==> src/rtl/mem_arbiter.sv <==
// Two-port round-robin arbiter sharing one memory bus between fetch (port 0) and data (port 1).
// Latency: request accepted at edge t issues MEM_exec in the cycle after t+1; completion pulses the cycle after MEM_data_ready.
// Backpressure: one-entry latch per port, O_reqN_ready low while occupied; issue stalls while MEM_ready is low in IDLE.
module mem_arbiter (
  input  logic        I_clk,
  input  logic        I_reset,
  input  logic        I_req0_exec,
  input  logic        I_req0_write,
  input  logic [1:0]  I_req0_size,
  input  logic [15:0] I_req0_addr,
  input  logic [15:0] I_req0_data,
  input  logic        I_req1_exec,
  input  logic        I_req1_write,
  input  logic [1:0]  I_req1_size,
  input  logic [15:0] I_req1_addr,
  input  logic [15:0] I_req1_data,
  output logic        O_req0_ready,
  output logic        O_req1_ready,
  output logic [15:0] O_req0_data,
  output logic [15:0] O_req1_data,
  output logic        O_req0_data_ready,
  output logic        O_req1_data_ready,
  input  logic        MEM_ready,
  output logic        MEM_exec,
  output logic        MEM_write,
  output logic [1:0]  MEM_size,
  output logic [15:0] MEM_addr,
  output logic [15:0] MEM_data_out,
  input  logic [15:0] MEM_data_in,
  input  logic        MEM_data_ready
);

  typedef struct packed {
    logic        write;
    logic [1:0]  size;
    logic [15:0] addr;
    logic [15:0] data;
  } req_t;

  typedef enum logic [1:0] {
    S_IDLE  = 2'd0,
    S_ISSUE = 2'd1,
    S_WAIT  = 2'd2
  } state_t;

  state_t state, state_nxt;
  logic   pend0, pend1;
  logic   last;
  logic   grant, grant_nxt;
  logic   issue, done;
  logic   acc0, acc1;
  req_t   lat0, lat1, mem_q;

  assign acc0 = I_req0_exec & ~pend0;
  assign acc1 = I_req1_exec & ~pend1;

  always_comb begin
    state_nxt = state;
    grant_nxt = grant;
    issue     = 1'b0;
    done      = 1'b0;
    MEM_exec  = 1'b0;
    case (state)
      S_IDLE: begin
        // On a tie the port that did not win last time goes next.
        if ((pend0 | pend1) && MEM_ready) begin
          issue     = 1'b1;
          state_nxt = S_ISSUE;
          grant_nxt = (pend0 && pend1) ? ~last : pend1;
        end
      end
      S_ISSUE: begin
        MEM_exec  = 1'b1;
        state_nxt = S_WAIT;
      end
      S_WAIT: begin
        if (MEM_data_ready) begin
          done      = 1'b1;
          state_nxt = S_IDLE;
        end
      end
      default: state_nxt = S_IDLE;
    endcase
  end

  always_ff @(posedge I_clk) begin
    if (I_reset) begin
      state             <= S_IDLE;
      pend0             <= 1'b0;
      pend1             <= 1'b0;
      last              <= 1'b1;
      grant             <= 1'b0;
      lat0              <= '0;
      lat1              <= '0;
      mem_q             <= '0;
      O_req0_data       <= '0;
      O_req1_data       <= '0;
      O_req0_data_ready <= 1'b0;
      O_req1_data_ready <= 1'b0;
    end else begin
      state             <= state_nxt;
      grant             <= grant_nxt;
      O_req0_data_ready <= 1'b0;
      O_req1_data_ready <= 1'b0;
      if (acc0) begin
        pend0 <= 1'b1;
        lat0  <= {I_req0_write, I_req0_size, I_req0_addr, I_req0_data};
      end
      if (acc1) begin
        pend1 <= 1'b1;
        lat1  <= {I_req1_write, I_req1_size, I_req1_addr, I_req1_data};
      end
      if (issue) begin
        mem_q <= grant_nxt ? lat1 : lat0;
        last  <= grant_nxt;
      end
      // A port cannot be accepting while it owns the bus, so no clash with the pend set above.
      if (done) begin
        if (grant) begin
          pend1             <= 1'b0;
          O_req1_data_ready <= 1'b1;
          if (!mem_q.write) O_req1_data <= MEM_data_in;
        end else begin
          pend0             <= 1'b0;
          O_req0_data_ready <= 1'b1;
          if (!mem_q.write) O_req0_data <= MEM_data_in;
        end
      end
    end
  end

  assign O_req0_ready = ~pend0;
  assign O_req1_ready = ~pend1;
  assign MEM_write    = mem_q.write;
  assign MEM_size     = mem_q.size;
  assign MEM_addr     = mem_q.addr;
  assign MEM_data_out = mem_q.data;

endmodule

==> config.mk <==
export PLATFORM = ihp-sg13g2
export DESIGN_NAME = mem_arbiter
export DESIGN_NICKNAME = d
export VERILOG_FILES = /design/src/rtl/mem_arbiter.sv
export SDC_FILE = /design/constraint.sdc
export NUM_CORES = 1
export LEC_CHECK = 0
export BUFFER_PORTS_ARGS = -buffer_cell sg13g2_buf_4
export CAP_MARGIN = 20
export CORE_MARGIN = 35
export CORE_UTILIZATION = 49
export DETAILED_ROUTE_END_ITERATION = 8
export PLACE_DENSITY = 0.77
export SLEW_MARGIN = 20
export SYNTH_ARGS = -nofsm -noshare
export SYNTH_HDL_FRONTEND = slang
export SYNTH_SLANG_ARGS = --single-unit
==> constraint.sdc <==
create_clock -name I_clk -period 1.03 [get_ports I_clk]
set_clock_uncertainty 0.2 [all_clocks]
set_input_delay 0.0515 -clock I_clk [delete_from_list [all_inputs] [get_ports I_clk]]
set_output_delay 0.0515 -clock I_clk [all_outputs]
set_load 0.005 [all_outputs]
### Yosys cells after proc, flatten, opt, wreduce, memory -nomap -nowiden

Index checks and enable logic that the tools add are counted.

* register bits after elaboration: 145
* bits of input ports: 92
* word-level logic and storage cells: 61

* eq/ne operators: 4
* multiplexer cells: 20
* bitwise operators: 9
* reduce and logical (&&, ||, !) cells: 7

Operator list (number)
* 2-to-1 mux 35 bit: 1
* 2-to-1 mux 1 bit: 16
* inverter 1 bit: 6
* one-hot mux 2 bit (3 select lines): 1
* AND reduction 3 bit: 2
* 2-to-1 mux 2 bit: 2
* inequality test 2 bit, second input constant: 2
* AND 1 bit: 2
* == test 2 x 1 -> 1 bit, second input constant: 1
* == test 2 bit, second input constant: 1
* logical AND 1 bit: 2
* logical NOT 2 bit: 1
* AND reduction 2 bit: 1
* OR reduction 2 bit: 1
* bitwise OR 1 bit: 1

### Logic depth before layout (Yosys ltp)

Gate-level depths: netlist of run 1.

* depth in word-level cells: 5
* mapped depth: 7
* gate-level depth less buffers: 4

### Least setup slack after synthesis of run 1

Ideal clock, no wire load.

* kind: reg2reg
* from: register state[0]
* to: register O_req0_data[0]
* arrival: 804 ps
* required time: 698 ps
* setup slack: -106 ps
* stages on the path, launching flop included: 8
* buffers on the path: 3
* period minus slack after synthesis: 1136 ps
* cell sequence: dfrbpq_1 nand3b_1 buf_4 or3_1 buf_2 buf_2 nand2_1 a21oi_2

* cells in the longest elaborated chain, start to end: 3

Ends and longest elaborated chain
* start: declaration: RTL line 46 `state_t state, state_nxt;`
* start signal: assignment: RTL line 101 `state <= state_nxt;`
* == test 2 bit: RTL line 63 `case (state)`
* 2-to-1 mux 1 bit: RTL line 63
* AND reduction 3 bit (no line)
* end signal: assignment: RTL line 126 `if (!mem_q.write) O_req0_data <= MEM_data_in;`
* end: declaration: RTL line 19 `output logic [15:0] O_req0_data,`

Every way passes these cells.
A chain may end at the register's enable or synchronous reset.

### Worst setup path in the final report of run 1

* from: register pend0
* to: register mem_q, in the netlist MEM_data_out[14]

* cells in the longest elaborated chain, start to end: 5

Ends and longest elaborated chain
* start: declaration: RTL line 47 `logic pend0, pend1;`
* start signal: assignment: RTL line 89 `pend0 <= 1'b0;`
* start signal: assignment: RTL line 106 `pend0 <= 1'b1;`
* start signal: assignment: RTL line 124 `pend0 <= 1'b0;`
* logical AND 1 bit / bitwise OR 1 bit (equally long branches): RTL line 69, 66
* 2-to-1 mux 1 bit / logical AND 1 bit (equally long branches): RTL line 69, 66
* 2-to-1 mux 1 bit: RTL line 66 `if ((pend0 | pend1) && MEM_ready) begin`
* 2-to-1 mux 1 bit: RTL line 63
* 2-to-1 mux 35 bit: RTL line 114 `mem_q <= grant_nxt ? lat1 : lat0;`
* end signal: assignment: RTL line 114
* end: declaration: RTL line 52 `req_t lat0, lat1, mem_q;`

Parallel ways exist; a longest one is shown, timed or not.

==> impl_metrics.json, run 1 <==
{
  "ys_seq_area_frac": 0.6081,
  "relSlewSlack": 0.8768,
  "dr.pass1.iters": 4,
  "power.total_mw": 16.83,
  "synth-xor-area-share": 0,
  "drtAntennaViolNets": 0,
  "ys_ff_latch": 145,
  "pin_count": 164,
  "clkTransAtPathRegs_ns": 0.03,
  "yosys.area_share.simple": 0.2566,
  "cp_slowest_cell": "nor4_1",
  "syn_area_mm2": 0.01168,
  "grt_antenna_before_repair": 0,
  "ys_types": 23,
  "status": "finished, violations left",
  "row_count": 40,
  "nNetsFinal": 1299,
  "grt_max_degree": 17,
  "insertion_delay_ns": 0.37,
  "critical_path_buf_inv_count": 3,
  "fillerInstances": 581,
  "core_area_mm2": 0.02330,
  "routabilityCongestion": 0.5436,
  "maxSlewViolCount": 0,
  "rsz0062_at_grt": "true",
  "maxCapViolCount": 0,
  "vias": 6728,
  "utilization": 0.9047,
  "period_share": 1.334,
  "cts_max_level": 5,
  "tightest_slew_ns": 0.3089,
  "synth_comb_area_leader": "simple AND/OR/NAND/NOR gates",
  "drive_gt1_frac": 0.4721,
  "io_buffers": 163,
  "timing.final.crit_period_ns": 1.374,
  "setup_violations": 116,
  "required_ns": 1.00,
  "cts_tree": "built",
  "synth_cells": 680,
  "holdPathEnd": "lat1[12]",
  "yosysWarnings": 1,
  "r2r_end": "MEM_data_out[14]",
  "ff2ff_path_depth": 7,
  "layout_setup_ws_ns": -0.3442,
  "drcViolationCount": 0,
  "crit_top_cell": "buf_2",
  "holdPathStages": 4,
  "hp-start": "I_req1_data[12]",
  "routed_via_density": 5.515,
  "grt_busiest_layer": "Metal2",
  "max-clock-path-buffers": 3,
  "grt_use_metal3": 0.1212,
  "die_width_um": 224.4,
  "wl_per_cell_um": 31.17,
  "r2r_setup_slack_ns": -0.34,
  "die_area_mm2": 0.05036,
  "cp_slowest_stage_delay_ns": 0.29,
  "clock_sinks": 145,
  "drv_fanout": 1,
  "worstReg2RegStart": "pend0",
  "taps": 0,
  "grt_pass1_vias": 6617,
  "track_usage": 0.08451,
  "metal4_usage": 0.003122,
  "routed_wl_um": 38030,
  "endpoint_kind": "flop",
  "syn_avg_cell_area_um2": 17.18,
  "syn_to_final_growth_pct": 80.43,
  "hold_class": "in2reg",
  "hold_violations": 0,
  "initial_core_util": 0.5014,
  "grt_use_metal2": 0.2250,
  "antenna_cells": 0,
  "dr.first_iter.drc_count": 469,
  "grt_pass1_wl_um": 48680,
  "cp_cell_sequence": "buf_2 > nand2_2 > nand4_1 > buf_2 > buf_8 > nor2_1 > nor4_1",
  "crit_arrival_ns": 1.34,
  "die_h_um": 224.4,
  "hpwl_um": 23210,
  "p_leak_nw": 404.8,
  "crit_family": "simple AND/OR/NAND/NOR gates",
  "crit_path_max_fanout": 5,
  "synth-compound-area-share": 0.09009,
  "tns_ns": -12.98,
  "critPathLaunchType": "flop",
  "muxShareOfSynthArea": 0,
  "numCtsBuffers": 49,
  "power_density_mw_per_mm2": 798.3,
  "clockRootBuffer": "buf_8",
  "peakVddDrop_mv": 11.87,
  "crit_type": "reg2reg",
  "grt_overflow": 0,
  "violations": "max-fanout violations, negative setup slack",
  "max_freq_mhz": 727.7
}
## worst max path at each step
stage / to / cells past startpoint / from
floorplan: O_req1_data[10] / 6 / state[0]
global placement: MEM_write / 6 / state[0]
detailed placement: MEM_addr[14] / 6 / state[0]
CTS: MEM_addr[14] / 6 / state[1]
global route: MEM_data_out[14] / 7 / pend0
finish: MEM_data_out[14] / 7 / pend0
## cells in the mapped netlist, drive strengths merged
cell type | number | area [µm²]
nor2b | 6 | 54.43
nand2b | 2 | 18.14
nor3 | 6 | 68.95
tiehi | 1 | 7.258
dfrbpq | 145 | 7103
o21ai | 1 | 9.072
inv | 4 | 21.77
nand4 | 2 | 21.77
or3 | 2 | 25.40
or2 | 1 | 9.072
nor4 | 35 | 381.0
nand3b | 2 | 25.40
a21oi | 103 | 1043
buf | 51 | 499.0
and3 | 1 | 12.70
nor2 | 111 | 805.6
nand2 | 207 | 1575
## tightest hold or removal path, delay by kind of cell
family / cells / cell delay [ns]
buffers and inverters: 2 / 0.44
and+or+nand+nor: 1 / 0.03
AOI/OAI and AO/OA: 1 / 0.05
## layer usage
layer	wire, µm	share of wire
Metal2	22060	0.58
Metal3	13990	0.37
Metal4	1967	0.052
Metal5	20	0.00053
## flip-flops by register name (all words and copies together) (netlist names)
signal	count
lat0	35
lat1	35
MEM_addr	16
MEM_data_out	16
O_req0_data	16
O_req1_data	16
MEM_size	2
state	2
MEM_write	1
O_req0_data_ready	1
O_req1_data_ready	1
grant	1
last	1
pend0	1
pend1	1
## layout by cell type (no fill, tap or decap), types with 17 or more instances in the layout
cell	instances
buf_4	163
tiehi	145
dfrbpq_1	139
nand2_2	122
dlygate4sd3_1	91
buf_8	86
nand2_1	85
a21oi_2	80
nor2_1	67
nor2_2	44
buf_1	44
buf_16	29
a21oi_1	23
nor4_1	21
buf_2	19
inv_1	17
## through the flow
stage               instance area [µm²]  setup WS (ns)  hold slack, ns  std cells
global placement                  15990        -0.1287         0.02157       1044
detailed placement                15990        -0.1960         0.02508       1044
finish                            21080        -0.3442         0.03258       1220
floorplan                         12730       -0.09124        -0.04932        824
global route                      21080        -0.3997        0.009140       1220
CTS                               19460        -0.1787        0.007448       1202
## cell type report
| type | count | area [µm²] | area share |
|---|---|---|---|
| Clock buffer | 49 | 1504 | 0.07137 |
| Clock inverter | 15 | 81.65 | 0.003874 |
| Inverter | 4 | 47.17 | 0.002238 |
| Multi-Input combinational cell | 479 | 5093 | 0.2416 |
| Sequential cell | 145 | 7114 | 0.3376 |
| Tie cell | 145 | 1052 | 0.04993 |
| Timing Repair Buffer | 383 | 6183 | 0.2934 |
## report_power, final
| group | switching, mW | internal (mW) |
|---|---|---|
| clock | 2.15 | 4.65 |
| combinational | 0.825 | 1.06 |
| sequential | 0.144 | 8.00 |
## cells by family (layout without fill, tap and decap cells)
group | count (synthesis) | count (layout)
flip-flops | 145 | 145
AO/OA/AOI/OAI | 104 | 104
AND/OR/NAND/NOR | 375 | 375
other | 1 | 145
buffers and inverters | 55 | 451
## repair_timing
action                                  CTS  global route
setup buffers                             5            18
resized for setup                        69           248
endpoints found under the setup margin  140           140
hold buffers                             91             0
hold endpoints to repair                145             0
pin swaps                                19            85
Power figures use the tool's default switching activity.
==> run 2: changes to the inputs <==
CORE_ASPECT_RATIO = 0.6   (was unset)
==> impl_metrics.json, run 2 (same netlist as run 1, synthesis figures left out) <==
{
  "crit_type": "reg2reg",
  "maxCapViolCount": 0,
  "crit_path_max_fanout": 6,
  "max_freq_mhz": 745.4,
  "clockRootBuffer": "buf_8",
  "die_h_um": 189.6,
  "critPathLaunchType": "flop",
  "hpwl_um": 23710,
  "dr.pass1.iters": 5,
  "crit_arrival_ns": 1.34,
  "routabilityCongestion": 0.5433,
  "final_cell_mix": "buf_4, tiehi, nand2_2",
  "hold_violations": 2,
  "pin_count": 164,
  "power_density_mw_per_mm2": 788.5,
  "vias": 8120,
  "power.total_mw": 17.48,
  "taps": 0,
  "syn_to_final_growth_pct": 89.78,
  "final_common_cell": "buf_4",
  "swShare": 0.2070,
  "insertion_delay_ns": 0.38,
  "rsz0062_at_grt": "true",
  "p_leak_nw": 377.9,
  "relSlewSlack": 0.8926,
  "place_ws_ns": -0.2097,
  "grt_antenna_before_repair": 0,
  "power.net_switching_mw": 3.617,
  "wl_per_cell_um": 43.07,
  "power_frac_comb": 0.130,
  "tightest_slew_ns": 0.2693,
  "drcViolationCount": 0,
  "peakVddDrop_mv": 13.94,
  "routed_via_density": 6.602,
  "antenna_cells": 0,
  "reg_top3": "lat0 x35, lat1 x35",
  "grt_overflow": 0,
  "period_share": 1.302,
  "grt_pass1_vias": 7054,
  "nNetsFinal": 1309,
  "drive_gt1_frac": 0.5455,
  "drv_fanout": 1,
  "required_ns": 1.03,
  "cp_slowest_stage_delay_ns": 0.23,
  "hold_class": "in2reg",
  "die_width_um": 269.3,
  "core_area_mm2": 0.02259,
  "clkTransAtPathRegs_ns": 0.03,
  "pwr-share-clk": 0.402,
  "numCtsBuffers": 49,
  "io_buffers": 163,
  "cp_slowest_cell": "dfrbpq_2",
  "setup_violations": 145,
  "routed_wl_um": 52970,
  "crit_family": "simple AND/OR/NAND/NOR gates",
  "ff2ff_path_depth": 6,
  "track_usage": 0.09765,
  "cts_max_level": 5,
  "row_count": 30,
  "drtAntennaViolNets": 0,
  "clock_sinks": 145,
  "whs_ns": -0.08907,
  "violations": "negative hold slack, max-fanout violations, negative setup slack",
  "critical_path_buf_inv_count": 2,
  "grt_max_degree": 17,
  "hold_buffers": 92,
  "p_int_mw": 13.86,
  "timing.final.crit_period_ns": 1.341,
  "fin_cells": 1230,
  "holdPathStages": 5,
  "dr.first_iter.drc_count": 846,
  "crit_cells": 6,
  "placedCellCount": 1040,
  "endpoint_kind": "flop",
  "cp_cell_sequence": "or2_1 > and3_2 > buf_8 > buf_1 > nor2_1 > nor4_1",
  "grt_pass1_wl_um": 56140,
  "layout_setup_ws_ns": -0.3115,
  "cts_tree": "built",
  "maxSlewViolCount": 0,
  "fillerInstances": 161,
  "status": "finished, violations left",
  "max-clock-path-buffers": 3,
  "die_area_mm2": 0.05106,
  "initial_core_util": 0.5171,
  "power_frac_seq": 0.468
}
==> run 2: cell count changes in the layout (fill, tap and decap cells not counted), sizes merged <==
cell         before  now
buf             341  350
dlygate4sd3      91   92
==> run 2: worst paths after layout <==
kind	startpoint	endpoint	slack, ns
max	pend0	MEM_addr[15]	-0.31
min	MEM_data_ready	O_req1_data_ready	-0.09
max reg2reg	pend0	MEM_addr[15]	-0.31
min reg2reg	lat0[12]	lat0[12]	0.11
==> run 2: per-layer routing <==
| metal | global-route usage | wire [µm] |
|---|---|---|
| Metal2 | 0.2684 | 26980 |
| Metal3 | 0.1329 | 18880 |
| Metal4 | 0.003888 | 6998 |
| Metal5 | 0 | 112 |
==> run 2: cell type report <==
cell class,instances,area [µm²],share of cell area
clock inverters,15,81.65,0.003683
clock buffers,49,1504,0.06785
tie cells,145,1052,0.04747
flip-flops and latches,145,7112,0.3208
inverters,4,47.17,0.002128
multi-input cells,479,5527,0.2493
repair buffers,393,6844,0.3087
==> run 2: tightest hold or removal path, delay by kind of cell <==
| family | cells | cell delay [ns] |
|---|---|---|
| buffers and inverters | 3 | 0.30 |
| and+or+nand+nor | 2 | 0.10 |
==> run 2: through the flow <==
| step | hold WS, ns | TNS [ns] | util | instance area, µm² |
|---|---|---|---|---|
| final | -0.08907 | -19.40 | 0.9814 | 22170 |
| after global routing | -0.1181 | -24.18 | 0.9814 | 22170 |
| after global placement | 0.02017 | -8.380 | 0.7080 | 15990 |
| after detailed placement | 0.02190 | -12.81 | 0.7080 | 15990 |
| after CTS | -0.1523 | -7.783 | 0.8860 | 20010 |
| after floorplan | -0.04932 | -2.456 | - | 12730 |
==> run 2: power groups by stage <==
stage                     clock network, mW  logic, mW  registers (mW)
after floorplan                           0      0.468            8.13
after global placement                    0       1.17            8.16
after detailed placement                  0       1.19            8.16
after CTS                              6.72       1.59            8.12
after global routing                   7.19       2.36            8.19
final                                  7.03       2.27            8.18
==> run 2: what timing repair did <==
action,4_1_cts,5_1_grt
endpoints found under the setup margin,142,144
pin swaps,41,117
gates resized for setup,134,309
setup buffers,17,22
endpoints found under the hold margin,145,3
==> run 3: changes to the inputs <==
HOLD_SLACK_MARGIN = 0.15   (was unset)
==> impl_metrics.json, run 3 <==
{
  "die_h_um": 189.6,
  "routabilityCongestion": 0.5433,
  "synth_cells": 680,
  "worstEndpointType": "sequential cell input",
  "yosysMostFrequentCell": "nand2_1",
  "max-clock-path-buffers": 3,
  "error": "[ERROR DPL-0038] Utilization greater than 100%, impossible to legalize",
  "synthTopCellsByArea": "dfrbpq_1, nand2_1, nor2_1",
  "grt_max_degree": 17,
  "row_count": 30,
  "cts_max_level": 5,
  "ys_seq_area_frac": 0.6081,
  "ys_ff_latch": 145,
  "clock_sinks": 145,
  "haltStage": "5_1_grt",
  "numCtsBuffers": 49,
  "ys.flop_type": "dfrbpq_1",
  "ys_types": 23,
  "yosys-top-cells-count": "nand2_1, dfrbpq_1, nor2_1, a21oi_1, nor4_1",
  "io_buffers": 163,
  "clockRootBuffer": "buf_8",
  "initial_core_util": 0.5171,
  "pin_count": 164,
  "worst_endpoint": "O_req1_data[6]$_SDFFE_PP0P_/D",
  "syn_area_mm2": 0.01168,
  "hpwl_um": 23710,
  "synth_top_area_cell": "dfrbpq_1",
  "yosysWarnings": 1,
  "die_width_um": 269.3,
  "syn_avg_cell_area_um2": 17.18,
  "synth_top_cell_area_share": 0.6081,
  "place_ws_ns": -0.2097,
  "status": "stopped before the end"
}
## run 3: what timing repair did
action / 4_1_cts
setup buffers: 17
gates resized for setup: 134
hold endpoints to repair: 145
gates cloned: 0
setup endpoints to repair: 142
hold buffers: 213
pin swaps: 41
## run 3: logic make-up after synthesis
| family | share of synthesized area |
|---|---|
| AND/OR/NAND/NOR | 0.2566 |
| flip-flops | 0.6081 |
| AO/OA/AOI/OAI | 0.09009 |
| buffers and inverters | 0.04458 |
| other | 0.0006213 |
## run 3: stage by stage
step / std cells / TNS [ns] / cell area [µm²]
2_1_floorplan: 824 / -2.456 / 12730
3_3_place_gp: 1040 / -8.380 / 15990
3_5_place_dp: 1040 / -12.81 / 15990
4_1_cts: 1334 / -7.835 / 21990
==> run 4: changes to the inputs <==
CORE_ASPECT_RATIO = unset   (was 0.6)
CORE_UTILIZATION = 40   (was 49)
HOLD_SLACK_MARGIN = unset   (was 0.15)
PLACE_DENSITY = unset   (was 0.77)
PLACE_DENSITY_LB_ADDON = 0.15   (was unset)
clock period = 1.3 ns   (was 1.03 ns; I/O delays follow)
==> impl_metrics.json, run 4 (same netlist as run 1, synthesis figures left out) <==
{
  "whs_ns": 0.04415,
  "grt_max_degree": 17,
  "timing.final.crit_period_ns": 1.203,
  "peakVddDrop_mv": 6.658,
  "reg_top3": "lat0 x35, lat1 x35",
  "final_cell_mix": "nand2_1, buf_4, tiehi",
  "numCtsBuffers": 49,
  "grt_overflow": 0,
  "fin_cells": 1181,
  "crit_type": "reg2reg",
  "routed_via_density": 4.902,
  "drcViolationCount": 0,
  "crit_path_max_fanout": 8,
  "placedCellCount": 1025,
  "dr.pass1.iters": 4,
  "io_buffers": 163,
  "required_ns": 1.32,
  "drive_gt1_frac": 0.2481,
  "final_common_cell": "nand2_1",
  "clockRootBuffer": "buf_8",
  "nNetsFinal": 1260,
  "grt_busiest_layer": "Metal2",
  "holdPathEnd": "lat0[17]",
  "crit_arrival_ns": 1.22,
  "relSlewSlack": 0.8969,
  "grt_use_metal3": 0.1069,
  "hold_violations": 0,
  "hp-start": "I_req0_addr[1]",
  "status": "finished, violations left",
  "taps": 0,
  "grt_pass1_wl_um": 43780,
  "drtAntennaViolNets": 0,
  "power_density_mw_per_mm2": 687.9,
  "hold_class": "in2reg",
  "antenna_cells": 0,
  "die_area_mm2": 0.05803,
  "pin_count": 164,
  "maxCapViolCount": 0,
  "r2r_setup_slack_ns": 0.1,
  "dr.first_iter.drc_count": 211,
  "worstReg2RegStart": "state[0]",
  "wl_metal3_um": 13040,
  "r2r_end": "MEM_data_out[6]",
  "violations": "max-fanout violations",
  "insertion_delay_ns": 0.37,
  "endpoint_kind": "flop",
  "clkTransAtPathRegs_ns": 0.03,
  "wl_metal2_um": 15940,
  "grt_use_metal2": 0.1651,
  "power.total_mw": 12.69,
  "max_freq_mhz": 831.3,
  "wl_per_cell_um": 24.80,
  "tightest_slew_ns": 0.2586,
  "metal4_wirelength_um": 314,
  "routabilityCongestion": 0.5328,
  "drv_fanout": 1,
  "row_count": 44,
  "syn_to_final_growth_pct": 57.97,
  "grt_antenna_before_repair": 0,
  "die_h_um": 240.9,
  "cts_max_level": 5,
  "track_usage": 0.06685,
  "clock_sinks": 145,
  "ff2ff_path_depth": 6,
  "die_width_um": 240.9,
  "initial_core_util": 0.4122,
  "p_leak_nw": 765.2,
  "holdPathStages": 4,
  "vias": 5789,
  "metal4_usage": 0.001329,
  "critPathLaunchType": "flop",
  "core_area_mm2": 0.02834,
  "max-clock-path-buffers": 3,
  "period_share": 0.9253,
  "hpwl_um": 23010,
  "cts_tree": "built",
  "rsz0062_at_grt": "false",
  "setup_violations": 0,
  "routed_wl_um": 29290,
  "maxSlewViolCount": 0,
  "grt_pass1_vias": 6268
}
-- run 4: area by class of cell --
cell class,count,area (µm²)
Fill cell,1431,9888
Sequential cell,145,7107
Timing Repair Buffer,344,4632
Multi-Input combinational cell,479,4053
Clock buffer,49,1504
Tie cell,145,1052
Clock inverter,15,81.65
Inverter,4,21.77
-- run 4: how the worst max path moves through the flow --
stage | start | to | slack [ns] | depth (start not counted)
after global routing | state[0] | MEM_data_out[6] | 0.002 | 6
after global placement | state[0] | MEM_data_out[2] | 0.03 | 6
after detailed placement | state[0] | MEM_data_out[6] | -0.01 | 6
after CTS | state[1] | O_req0_data[7] | 0.02 | 5
final | state[0] | MEM_data_out[6] | 0.1 | 6
after floorplan | state[0] | O_req0_data[0] | 0.16 | 7
-- run 4: worst max-delay path: stages, from the launching register on --
cell and delay (ns):
dfrbpq_1 0.20, nor2_2 0.09, and3_1 0.16, buf_8 0.10
buf_2 0.12, nor2_1 0.05, nor4_1 0.13
-- run 4: routing by layer --
layer   vias to the layer above  share of wire
Metal2                     2545           0.54
Metal5                        -              0
Metal3                       51           0.44
Metal1                     3193              -
Metal4                        0          0.011
-- run 4: report_power, final --
part           switching (mW)  internal [mW]
registers              0.0812           6.33
logic                   0.448          0.552
clock network            1.60           3.68
total                    2.13           10.6
-- run 4: what timing repair did --
item	CTS	global route
cloned	0	0
setup buffers	0	1
pin swaps	0	1
endpoints found under the hold margin	142	0
gates resized for setup	1	5
setup endpoints to repair	4	62
hold buffers	91	0
-- run 4: metrics by stage --
step                setup WS (ns)  utilization  instance area [µm²]  TNS [ns]
finish                    0.09706       0.6511                18450         0
global route             0.001695       0.6511                18450         0
floorplan                  0.1644            -                12730         0
CTS                       0.01818       0.6502                18430         0
global placement          0.03332       0.5417                15350         0
detailed placement       -0.01166       0.5417                15350  -0.01651
